==> config.mk <==
export PLATFORM = ihp-sg13g2
export DESIGN_NAME = seq_signed_divider
export DESIGN_NICKNAME = d
export VERILOG_FILES = /design/src/rtl/div_pkg.sv /design/src/rtl/twos_negate.sv /design/src/rtl/seq_signed_divider.sv
export SDC_FILE = /design/constraint.sdc
export NUM_CORES = 1
export LEC_CHECK = 0
export BUFFER_PORTS_ARGS = -buffer_cell sg13g2_buf_2
export CELL_PAD_IN_SITES_DETAIL_PLACEMENT = 0
export CELL_PAD_IN_SITES_GLOBAL_PLACEMENT = 2
export CORE_ASPECT_RATIO = 0.9
export CORE_MARGIN = 25
export CORE_UTILIZATION = 30
export DETAILED_ROUTE_END_ITERATION = 12
export GPL_TIMING_DRIVEN = 0
export PLACE_DENSITY_LB_ADDON = 0.15
export SETUP_SLACK_MARGIN = 0.1
export SLEW_MARGIN = 25
export SYNTH_ARGS = -nofsm -noshare
export SYNTH_HDL_FRONTEND = slang
export SYNTH_HIERARCHICAL = 1
export SYNTH_SLANG_ARGS = --single-unit
==> constraint.sdc <==
create_clock -name clk -period 5 [get_ports clk]
set_input_delay 0 -clock clk [delete_from_list [all_inputs] [get_ports clk]]
set_output_delay 0 -clock clk [all_outputs]
set_load 0.05 [all_outputs]
==> src/rtl/div_pkg.sv <==
// Shared definitions for the sequential signed divider: default width,
// FSM state encoding and the per-operation iteration count.
package div_pkg;

    localparam int DIV_WIDTH = 25;
    localparam int DIV_ITERS = 2 * DIV_WIDTH;

    typedef enum logic [1:0] {
        IDLE = 2'd0,
        CALC = 2'd1,
        DONE = 2'd2
    } div_state_e;

    function automatic int iter_count(input int w);
        return 2 * w;
    endfunction

endpackage

==> src/rtl/twos_negate.sv <==
// Conditional two's-complement negation: out = neg ? -in : in.
module twos_negate #(
    parameter int W = 8
) (
    input  logic [W-1:0] in_val,
    input  logic         neg,
    output logic [W-1:0] out_val
);

    assign out_val = neg ? (~in_val + W'(1)) : in_val;

endmodule

==> src/rtl/seq_signed_divider.sv <==
// Sequential signed divider: 2*WIDTH-bit dividend by WIDTH-bit divisor,
// one restoring quotient bit per cycle, truncating toward zero.
module seq_signed_divider
    import div_pkg::*;
#(
    parameter int WIDTH = DIV_WIDTH
) (
    input  logic                 clk,
    input  logic                 rst_n,
    input  logic                 in_valid,
    output logic                 in_ready,
    input  logic [2*WIDTH-1:0]   dividend,
    input  logic [WIDTH-1:0]     divisor,
    output logic                 out_valid,
    input  logic                 out_ready,
    output logic [WIDTH-1:0]     quotient,
    output logic [WIDTH-1:0]     remainder,
    output logic                 overflow,
    output logic                 div_by_zero
);

    localparam int DW = 2 * WIDTH;
    localparam int ITERS = iter_count(WIDTH);
    localparam int CW = $clog2(ITERS + 1);
    localparam logic [DW-1:0] POS_MAX = {{(DW-WIDTH+1){1'b0}}, {(WIDTH-1){1'b1}}};
    localparam logic [DW-1:0] NEG_MAG = {{(DW-WIDTH){1'b0}}, 1'b1, {(WIDTH-1){1'b0}}};

    div_state_e       state_q, state_d;
    logic [CW-1:0]    cnt_q, cnt_d;
    logic [DW-1:0]    quo_q, quo_d;
    logic [WIDTH-1:0] rem_q, rem_d;
    logic [WIDTH-1:0] dsr_q, dsr_d;
    logic             sign_a_q, sign_a_d;
    logic             sign_b_q, sign_b_d;
    logic [WIDTH-1:0] quotient_q, quotient_d;
    logic [WIDTH-1:0] remainder_q, remainder_d;
    logic             overflow_q, overflow_d;
    logic             dbz_q, dbz_d;

    logic [DW-1:0]    abs_dvd_s;
    logic [WIDTH-1:0] abs_dsr_s;
    logic [WIDTH+1:0] trial_s;
    logic [DW-1:0]    quo_step_s;
    logic [WIDTH-1:0] rem_step_s;
    logic [DW-1:0]    quo_signed_s;
    logic [WIDTH-1:0] rem_signed_s;
    logic             ovf_s;

    twos_negate #(.W(DW)) u_abs_dvd (
        .in_val (dividend),
        .neg    (dividend[DW-1]),
        .out_val(abs_dvd_s)
    );

    twos_negate #(.W(WIDTH)) u_abs_dsr (
        .in_val (divisor),
        .neg    (divisor[WIDTH-1]),
        .out_val(abs_dsr_s)
    );

    twos_negate #(.W(DW)) u_sgn_quo (
        .in_val (quo_step_s),
        .neg    (sign_a_q ^ sign_b_q),
        .out_val(quo_signed_s)
    );

    twos_negate #(.W(WIDTH)) u_sgn_rem (
        .in_val (rem_step_s),
        .neg    (sign_a_q),
        .out_val(rem_signed_s)
    );

    // One restoring step: shift in the next dividend bit, subtract if it fits.
    always_comb begin
        trial_s = {1'b0, rem_q, quo_q[DW-1]} - {2'b00, dsr_q};
        if (trial_s[WIDTH+1]) begin
            rem_step_s = {rem_q[WIDTH-2:0], quo_q[DW-1]};
        end else begin
            rem_step_s = trial_s[WIDTH-1:0];
        end
        quo_step_s = {quo_q[DW-2:0], ~trial_s[WIDTH+1]};
        // Magnitude check: a negative result may reach one further than a positive one.
        if (sign_a_q ^ sign_b_q) begin
            ovf_s = (quo_step_s > NEG_MAG);
        end else begin
            ovf_s = (quo_step_s > POS_MAX);
        end
    end

    // Next-state and datapath update for the IDLE/CALC/DONE controller.
    always_comb begin
        state_d     = state_q;
        cnt_d       = cnt_q;
        quo_d       = quo_q;
        rem_d       = rem_q;
        dsr_d       = dsr_q;
        sign_a_d    = sign_a_q;
        sign_b_d    = sign_b_q;
        quotient_d  = quotient_q;
        remainder_d = remainder_q;
        overflow_d  = overflow_q;
        dbz_d       = dbz_q;
        case (state_q)
            IDLE: begin
                if (in_valid) begin
                    sign_a_d = dividend[DW-1];
                    sign_b_d = divisor[WIDTH-1];
                    quo_d    = abs_dvd_s;
                    rem_d    = {WIDTH{1'b0}};
                    dsr_d    = abs_dsr_s;
                    if (divisor == {WIDTH{1'b0}}) begin
                        state_d     = DONE;
                        dbz_d       = 1'b1;
                        quotient_d  = {WIDTH{1'b1}};
                        remainder_d = dividend[WIDTH-1:0];
                        overflow_d  = 1'b0;
                    end else begin
                        state_d = CALC;
                        cnt_d   = CW'(ITERS);
                    end
                end else begin
                    state_d = IDLE;
                end
            end
            CALC: begin
                quo_d = quo_step_s;
                rem_d = rem_step_s;
                cnt_d = cnt_q - CW'(1);
                if (cnt_q == CW'(1)) begin
                    state_d     = DONE;
                    quotient_d  = quo_signed_s[WIDTH-1:0];
                    remainder_d = rem_signed_s;
                    overflow_d  = ovf_s;
                    dbz_d       = 1'b0;
                end else begin
                    state_d = CALC;
                end
            end
            DONE: begin
                if (out_ready) begin
                    state_d     = IDLE;
                    quotient_d  = {WIDTH{1'b0}};
                    remainder_d = {WIDTH{1'b0}};
                    overflow_d  = 1'b0;
                    dbz_d       = 1'b0;
                end else begin
                    state_d = DONE;
                end
            end
            default: begin
                state_d = IDLE;
            end
        endcase
    end

    // State and datapath registers, cleared only by the asynchronous reset.
    always_ff @(posedge clk or negedge rst_n) begin
        if (!rst_n) begin
            state_q     <= IDLE;
            cnt_q       <= {CW{1'b0}};
            quo_q       <= {DW{1'b0}};
            rem_q       <= {WIDTH{1'b0}};
            dsr_q       <= {WIDTH{1'b0}};
            sign_a_q    <= 1'b0;
            sign_b_q    <= 1'b0;
            quotient_q  <= {WIDTH{1'b0}};
            remainder_q <= {WIDTH{1'b0}};
            overflow_q  <= 1'b0;
            dbz_q       <= 1'b0;
        end else begin
            state_q     <= state_d;
            cnt_q       <= cnt_d;
            quo_q       <= quo_d;
            rem_q       <= rem_d;
            dsr_q       <= dsr_d;
            sign_a_q    <= sign_a_d;
            sign_b_q    <= sign_b_d;
            quotient_q  <= quotient_d;
            remainder_q <= remainder_d;
            overflow_q  <= overflow_d;
            dbz_q       <= dbz_d;
        end
    end

    assign in_ready    = (state_q == IDLE);
    assign out_valid   = (state_q == DONE);
    assign quotient    = quotient_q;
    assign remainder   = remainder_q;
    assign overflow    = overflow_q;
    assign div_by_zero = dbz_q;

endmodule

==> results.sh, run 1 <==
export IMPL_syn_area_um2=20800
export IMPL_tns_ns=0
export IMPL_gp_congestion=0.503
export IMPL_setup_slack_ns=1.29
export IMPL_required_ns=5.25
export IMPL_root_buffer="buf_8"
export IMPL_finalHoldViolations=0
export IMPL_cts_tree="built"
export IMPL_critPathArrivalTime_ns=3.96
export IMPL_via_per_inst=6.20
export IMPL_initial_core_util=0.306
export IMPL_path_class="reg2reg"
export IMPL_n_antenna_cell=0
export IMPL_syn_area_per_cell_um2=14.2
export IMPL_clock_latency_ns=0.38
export IMPL_violations="fanout limit"
export IMPL_first_pass_iters=4
export IMPL_slowest_stage="or4_1"
export IMPL_power_density_nw_per_um2=343
export IMPL_cts_setup_buffers=0
export IMPL_rsz0062_at_grt="no"
export IMPL_via_count=11300
export IMPL_r2r_end="remainder[24]"
export IMPL_crit_path_start="dsr_q[12]"
export IMPL_relSlewSlack=0.848
export IMPL_drc=0
export IMPL_port_buffers=132
export IMPL_die_h_um=300
export IMPL_grt_usage=0.0805
export IMPL_rows=65
export IMPL_reg2reg_setup_slack_ns=1.29
export IMPL_drt_iter0_markers=592
export IMPL_maxCapViolCount=0
export IMPL_path_buf_inv=5
export IMPL_grt_max_degree=17
export IMPL_path_max_fanout=8
export IMPL_whs_ns=0.0766
export IMPL_dp_hpwl_um=49300
export IMPL_grt_pass1_wl_um=89500
export IMPL_timing_fmax_ghz=0.269
export IMPL_grt_overflow=0
export IMPL_numCtsBuffers=49
export IMPL_nWellTaps=0
export IMPL_wirelength_um=61000
export IMPL_syn2layout_area_growth_pct=22.9
export IMPL_syn_num_nets=1540
export IMPL_stdcell_count=1824
export IMPL_register_area_um2=7940
export IMPL_clockBufferDepth=3
export IMPL_slew_viol_final=0
export IMPL_r2r_start="dsr_q[12]"
export IMPL_setup_viol=0
export IMPL_final_core_util=0.376
export IMPL_final_nets=1903
export IMPL_die_x_um=327
export IMPL_cp_depth=23
export IMPL_path_cells="buf_2 > buf_1 > nand2b_1 > nand4_1 > nor4_1 > o21ai_1 > a221oi_1 > a21o_1 > a22oi_1 > or2_1 > buf_4 > buf_2 > buf_1 > nor2b_1 > xor2_1 > or4_1 > nor3_2 > nand4_1 > o21ai_1 > xnor2_1 > mux2_1 > a22oi_1 > a21oi_1"
export IMPL_skew_ns=0.00695
export IMPL_io_pins=133
export IMPL_clkTransAtPathRegs_ns=0.03
export IMPL_wl_per_cell_um=33.5
export IMPL_fp_coreArea_um2=67900
export IMPL_ir_drop_mv=9.57
export IMPL_drtAntennaViolNets=0
export IMPL_path_delay_family="simple AND/OR/NAND/NOR gates"
export IMPL_fanout_violations=1
export IMPL_drt_metal2_wl_um=31200
export IMPL_dieArea_um2=98000
export IMPL_worst_pin_slew_ns=0.381
export IMPL_placed_cells=1691
export IMPL_start_kind="register"
export IMPL_multiInputGateArea_um2=11600
export IMPL_worstHoldPathType="in2async"
export IMPL_end_kind="register"
export IMPL_cpPeakStageDelay_ns=0.31
export IMPL_clock_sinks=162
export IMPL_crit_end="remainder[24]"
export IMPL_syn_inst=1461
export IMPL_wl_metal3_um=27800
export IMPL_p_leak_nw=2780
export IMPL_drive_above_1_share=0.117
export IMPL_fin_crit_sh=0.743
export IMPL_yosys_warnings=7
export IMPL_status="complete, but fails checks"
export IMPL_wl_metal4_um=2000
export IMPL_r2r_cells=23
export IMPL_period_needed_ns=3.71
export IMPL_ctsHtreeMaxLevel=5
export IMPL_pre_cts_ws_ns=1.20
export IMPL_grt_pass1_vias=11800
export IMPL_n_fill_cell=4425
export IMPL_grt_antenna_before_repair=0
-- flip-flops by register name, indices dropped and copies added (netlist names), 2 cells and up --
signal and flops:
quo_q 50, dsr_q 25, remainder 25, quotient 25
cnt_q 6, state_q 2, rem_q 25
-- power by group --
| group | switching, mW | internal, mW |
|---|---|---|
| clock | 0.464 | 0.950 |
| combinational | 2.56 | 1.82 |
| sequential | 0.342 | 2.61 |
-- what timing repair did --
action,in CTS,in global routing
endpoints found under the hold margin,100,0
gates resized for setup,0,0
hold buffers,82,0
-- worst min path at each step --
stage	to	slack [ns]	cells after the start
floorplan	cnt_q[0]	0.1	0
global placement	sign_b_q	0.24	2
detailed placement	sign_b_q	0.24	2
CTS	state_q[1]	0.08	2
global route	state_q[1]	0.1	2
finish	state_q[1]	0.08	2
-- stage by stage --
step,instance area (um^2),total power [mW]
finish,25500,8.76
global route,25500,9.41
CTS,25500,8.84
detailed placement,22700,7.36
global placement,22000,7.25
floorplan,20800,6.03
-- cell usage in the layout (no fill, tap or decap), types with 24 or more instances in the layout --
master and instances:
buf_1 181, mux2_1 42, nor2_1 110, nand2_1 143, o21ai_1 210, nand2b_1 24, buf_2 141, xnor2_1 149
dlygate4sd3_1 82, a22oi_1 42, inv_1 68, buf_8 35, a21oi_1 126, or2_1 38, and2_1 59, dfrbpq_1 162
-- metal layers --
layer,share of wire,vias up,GRT usage
Metal5,0,-,0
Metal1,-,5837,-
Metal4,0.033,0,0.00512
Metal2,0.51,5299,0.189
Metal3,0.46,177,0.133
-- layout make-up --
cell class | count | share of cell area
repair buffers | 312 | 0.127
clock buffers | 49 | 0.0589
flip-flops and latches | 162 | 0.311
inverters | 66 | 0.0141
multi-input cells | 1132 | 0.456
plain buffers | 101 | 0.0326
clock inverters | 2 | 0.000427
(Power assumes the default switching activity.)
==> run 2, diff against run 1 <==
==> constraint.sdc (replaced) <==
create_clock -name clk -period 3.4 [get_ports clk]
set_input_delay 0 -clock clk [delete_from_list [all_inputs] [get_ports clk]]
set_output_delay 0 -clock clk [all_outputs]
set_load 0.05 [all_outputs]
==> results.sh, run 2 (synthesized netlist as in run 1, its figures left out) <==
export IMPL_path_max_fanout=8
export IMPL_setup_slack_ns=0.114
export IMPL_timing_fmax_ghz=0.304
export IMPL_fanout_violations=1
export IMPL_clock_sinks=162
export IMPL_rsz0062_at_grt="yes"
export IMPL_via_per_inst=6.13
export IMPL_reg2reg_setup_slack_ns=0.11
export IMPL_n_antenna_cell=0
export IMPL_register_area_um2=7950
export IMPL_grt_overflow=0
export IMPL_slew_viol_final=0
export IMPL_grt_max_degree=17
export IMPL_setup_viol=0
export IMPL_finalHoldViolations=0
export IMPL_die_x_um=327
export IMPL_dpl_cell_area_um2=22700
export IMPL_maxCapViolCount=0
export IMPL_wirelength_um=61900
export IMPL_r2r_end="remainder[24]"
export IMPL_layout_commonest_cell="buf_1"
export IMPL_power_density_nw_per_um2=513
export IMPL_stdcell_count=1882
export IMPL_final_nets=1961
export IMPL_final_core_util=0.385
export IMPL_placed_cells=1691
export IMPL_initial_core_util=0.306
export IMPL_largest_reg_flops=50
export IMPL_dp_hpwl_um=49300
export IMPL_drtAntennaViolNets=0
export IMPL_grt_pass1_wl_um=90400
export IMPL_whs_ns=0.0719
export IMPL_end_kind="register"
export IMPL_drive_above_1_share=0.130
export IMPL_layout_common_cells="232 x buf_1, 210 x o21ai_1, 156 x dfrbpq_1"
export IMPL_final_area_um2=26100
export IMPL_p_leak_nw=2750
export IMPL_drc=0
export IMPL_pre_cts_ws_ns=-0.396
export IMPL_clockBufferDepth=3
export IMPL_relSlewSlack=0.853
export IMPL_via_count=11500
export IMPL_first_pass_iters=5
export IMPL_tns_ns=0
export IMPL_syn2layout_area_growth_pct=25.9
export IMPL_switching_share=0.383
export IMPL_violations="fanout limit"
export IMPL_path_class="reg2reg"
export IMPL_n_fill_cell=4415
export IMPL_period_needed_ns=3.29
export IMPL_regMostFlops="quo_q"
export IMPL_nWellTaps=0
export IMPL_dieArea_um2=98000
export IMPL_worst_pin_slew_ns=0.370
export IMPL_wl_per_cell_um=32.9
export IMPL_pwr_share_clk=0.155
export IMPL_numCtsBuffers=49
export IMPL_worstHoldPathType="in2async"
export IMPL_fin_crit_sh=0.967
export IMPL_critPathArrivalTime_ns=3.54
export IMPL_multiInputGateArea_um2=11700
export IMPL_cts_tree="built"
export IMPL_grt_antenna_before_repair=0
export IMPL_grt_pass1_vias=11900
export IMPL_r2r_start="quo_q[49]"
export IMPL_required_ns=3.65
export IMPL_port_buffers=132
export IMPL_grt_usage=0.0814
export IMPL_die_h_um=300
export IMPL_status="complete, but fails checks"
export IMPL_combPwrFrac=0.520
export IMPL_io_pins=133
export IMPL_r2r_cells=25
export IMPL_root_buffer="buf_8"
export IMPL_ctsHtreeMaxLevel=5
export IMPL_seqPwrFrac=0.325
export IMPL_start_kind="register"
export IMPL_crit_path_start="quo_q[49]"
export IMPL_rows=65
export IMPL_switchingPower_mw=5.14
export IMPL_clock_latency_ns=0.38
export IMPL_drt_iter0_markers=559
export IMPL_clkTransAtPathRegs_ns=0.03
export IMPL_internal_power_mw=8.27
export IMPL_skew_ns=0.00666
export IMPL_ir_drop_mv=10.6
export IMPL_post_layout_total_power_mw=13.4
export IMPL_fp_coreArea_um2=67900
export IMPL_gp_congestion=0.503
==> run 2: cell count changes in the layout (fill, tap and decap cells not counted), moves of 5 or more <==
| cell | delta |
|---|---|
| buf_1 | +51 |
| dfrbpq_1 | -6 |
| buf_8 | +5 |
| dfrbpq_2 | +6 |
==> run 2: critical path, cell delays in order (launching register included) <==
cell and delay, ns:
dfrbpq_2 0.19, buf_1 0.08, nor2b_2 0.05, and3_1 0.10, or4_2 0.23, a21oi_2 0.09
o21ai_1 0.13, buf_1 0.10, a221oi_1 0.16, a21o_1 0.13, a22oi_1 0.07, or2_1 0.13
buf_8 0.09, buf_8 0.08, buf_8 0.09, nor2_1 0.08, xnor2_1 0.20, or2_1 0.18
nor3_2 0.17, nand4_1 0.14, buf_2 0.12, o21ai_1 0.12, xnor2_1 0.15, mux2_1 0.13
a22oi_1 0.06, a21oi_1 0.08
==> run 2: layout make-up <==
class,count,share of cell area
Multi-Input combinational cell,1132,0.448
Buffer,101,0.0337
Sequential cell,162,0.304
Timing Repair Buffer,370,0.142
Clock buffer,49,0.0575
Clock inverter,2,0.000416
Inverter,66,0.0140
==> run 2: worst max-delay path by stage <==
stage | slack (ns) | to
global placement | -0.19 | remainder[24]
global route | -0.11 | remainder[24]
CTS | 0.10 | remainder[24]
floorplan | 0.56 | remainder[22]
detailed placement | -0.40 | remainder[24]
finish | 0.11 | remainder[24]
==> run 2: power groups by stage <==
stage                     combinational, mW  sequential [mW]  clock (mW)
after floorplan                        4.23             4.63           0
after global placement                 6.26             4.39           0
after detailed placement               6.43             4.38           0
after CTS                              6.84             4.37        2.11
after global routing                   7.74             4.46        2.20
final                                  6.97             4.36        2.08
==> run 2: timing repair <==
item,in CTS,in global routing
setup buffers,29,29
hold buffers,82,0
gates resized for setup,22,16
pin swaps,19,29
hold endpoints to repair,100,0
cloned,0,0
setup endpoints to repair,22,21
==> run 2: routing by layer <==
layer | routed length (um) | global-route usage | share of wire
Metal3 | 28200 | 0.135 | 0.46
Metal5 | 2 | 0 | 0.000032
Metal2 | 31100 | 0.192 | 0.50
Metal4 | 2650 | 0.00525 | 0.043
==> run 3, diff against run 2 <==
--- a/config.mk
+++ b/config.mk
@@ -5,6 +5,7 @@
 export SDC_FILE = /design/constraint.sdc
 export NUM_CORES = 1
 export LEC_CHECK = 0
+export ABC_AREA = 1
 export BUFFER_PORTS_ARGS = -buffer_cell sg13g2_buf_2
 export CELL_PAD_IN_SITES_DETAIL_PLACEMENT = 0
 export CELL_PAD_IN_SITES_GLOBAL_PLACEMENT = 2
==> results.sh, run 3 <==
export IMPL_ctsHtreeMaxLevel=5
export IMPL_slowest_stage="dfrbpq_2"
export IMPL_period_needed_ns=4.44
export IMPL_path_delay_family="buffers and inverters"
export IMPL_start_kind="register"
export IMPL_die_h_um=299
export IMPL_clock_latency_ns=0.38
export IMPL_final_nets=2354
export IMPL_end_kind="register"
export IMPL_hp_start="dividend[1]"
export IMPL_yosys_warnings=7
export IMPL_grt_pass1_vias=13400
export IMPL_clkTransAtPathRegs_ns=0.03
export IMPL_syn_num_nets=1624
export IMPL_dp_hpwl_um=49700
export IMPL_cpPeakStageDelay_ns=0.21
export IMPL_fanout_violations=1
export IMPL_violations="fanout limit, setup timing"
export IMPL_path_buf_inv=38
export IMPL_nWellTaps=0
export IMPL_gp_congestion=0.512
export IMPL_tns_ns=-21.84
export IMPL_switchingPower_mw=6.11
export IMPL_fin_crit_sh=1.31
export IMPL_layout_common_cells="470 x buf_1, 190 x nor2_1, 188 x buf_2"
export IMPL_hold_depth=3
export IMPL_wl_metal4_um=2690
export IMPL_syn2layout_area_growth_pct=38.9
export IMPL_finalHoldViolations=0
export IMPL_grt_antenna_before_repair=0
export IMPL_r2r_end="remainder[9]"
export IMPL_grt_usage=0.0885
export IMPL_maxCapViolCount=0
export IMPL_grt_pass1_wl_um=98000
export IMPL_clock_sinks=162
export IMPL_root_buffer="buf_8"
export IMPL_n_antenna_cell=0
export IMPL_post_layout_total_power_mw=15.2
export IMPL_drt_metal2_wl_um=32900
export IMPL_drtAntennaViolNets=0
export IMPL_layout_commonest_cell="buf_1"
export IMPL_syn_area_per_cell_um2=13.3
export IMPL_crit_top_cell="buf_1"
export IMPL_critPathArrivalTime_ns=4.68
export IMPL_rows=65
export IMPL_die_x_um=326
export IMPL_seqPwrFrac=0.287
export IMPL_fp_coreArea_um2=67700
export IMPL_io_pins=133
export IMPL_ir_drop_mv=13.5
export IMPL_holdPathEnd="remainder[1]"
export IMPL_path_class="reg2reg"
export IMPL_grt_max_degree=17
export IMPL_via_per_inst=5.69
export IMPL_internal_power_mw=9.06
export IMPL_clockBufferDepth=3
export IMPL_p_leak_nw=2610
export IMPL_r2r_cells=55
export IMPL_skew_ns=0.00981
export IMPL_switching_share=0.403
export IMPL_timing_fmax_ghz=0.225
export IMPL_wl_per_cell_um=29.5
export IMPL_path_max_fanout=3
export IMPL_wirelength_um=67200
export IMPL_slew_viol_final=0
export IMPL_drc=0
export IMPL_cts_tree="built"
export IMPL_reg2reg_setup_slack_ns=-1.04
export IMPL_regMostFlops="quo_q"
export IMPL_r2r_start="quo_q[49]"
export IMPL_syn_inst=1545
export IMPL_initial_core_util=0.304
export IMPL_numCtsBuffers=49
export IMPL_combPwrFrac=0.574
export IMPL_rsz0062_at_grt="yes"
export IMPL_n_fill_cell=4324
export IMPL_worstHoldPathType="in2reg"
export IMPL_status="complete, but fails checks"
export IMPL_grt_overflow=0
export IMPL_power_density_nw_per_um2=530
export IMPL_setup_slack_ns=-1.04
export IMPL_largest_reg_flops=50
export IMPL_relSlewSlack=0.845
export IMPL_syn_area_um2=20600
export IMPL_worst_pin_slew_ns=0.388
export IMPL_wl_metal3_um=31700
export IMPL_pwr_share_clk=0.138
export IMPL_drive_above_1_share=0.188
export IMPL_first_pass_iters=5
export IMPL_drt_iter0_markers=649
export IMPL_port_buffers=132
export IMPL_required_ns=3.63
export IMPL_pre_cts_ws_ns=-1.13
export IMPL_via_count=13000
export IMPL_dieArea_um2=97400
export IMPL_setup_viol=37
## run 3: layer usage
metal,part of all wire,vias up,global-route usage
Metal1,-,6608,-
Metal5,0,-,0
Metal2,0.49,5996,0.203
Metal4,0.040,2,0.00335
Metal3,0.47,348,0.153
## run 3: cell type report
type                    count  area [um^2]  share of cell area
plain buffers              76          764              0.0267
flip-flops and latches    162         7940               0.278
clock inverters             2         10.9            0.000381
inverters                 167          925              0.0323
multi-input cells        1140        11200               0.392
repair buffers            679         6230               0.218
clock buffers              50         1510              0.0528
## run 3: tightest hold or removal path, stage by stage
cell	delay, ns
buf_2	0.09
a22oi_1	0.15
a21oi_1	0.09
## run 3: worst max path at each step
stage / from / endpoint / slack (ns) / cells after the start
2_1_floorplan: dsr_q[0] / remainder[24] / 0.03 / 40
3_3_place_gp: quo_q[49] / remainder[22] / -0.82 / 39
3_5_place_dp: quo_q[49] / remainder[22] / -1.13 / 40
4_1_cts: dsr_q[1] / remainder[22] / -0.58 / 52
5_1_grt: dsr_q[1] / remainder[6] / -1.27 / 55
6_report: quo_q[49] / remainder[9] / -1.04 / 55
## run 3: power groups by stage
stage | Sequential, mW | Clock, mW | Combinational, mW
floorplan | 4.65 | 0 | 4.21
global placement | 4.40 | 0 | 6.31
detailed placement | 4.38 | 0 | 6.50
CTS | 4.36 | 2.11 | 8.10
global route | 4.44 | 2.20 | 9.53
finish | 4.36 | 2.10 | 8.72
## run 3: what timing repair did
| action | 4_1_cts | 5_1_grt |
|---|---|---|
| hold buffers | 77 | 0 |
| pin swaps | 31 | 42 |
| setup endpoints to repair | 35 | 57 |
| endpoints found under the hold margin | 86 | 0 |
| gates resized for setup | 44 | 96 |
| setup buffers | 345 | 29 |
## run 3: metrics by stage
stage / hold slack [ns] / instances / utilization / cell area [um^2]
floorplan: 0.0970 / 1545 / - / 20600
global placement: 0.242 / 1677 / 0.322 / 21800
detailed placement: 0.243 / 1773 / 0.332 / 22500
CTS: 0.000593 / 2247 / 0.414 / 28000
global route: 0.00592 / 2276 / 0.423 / 28600
finish: 0.0249 / 2276 / 0.423 / 28600
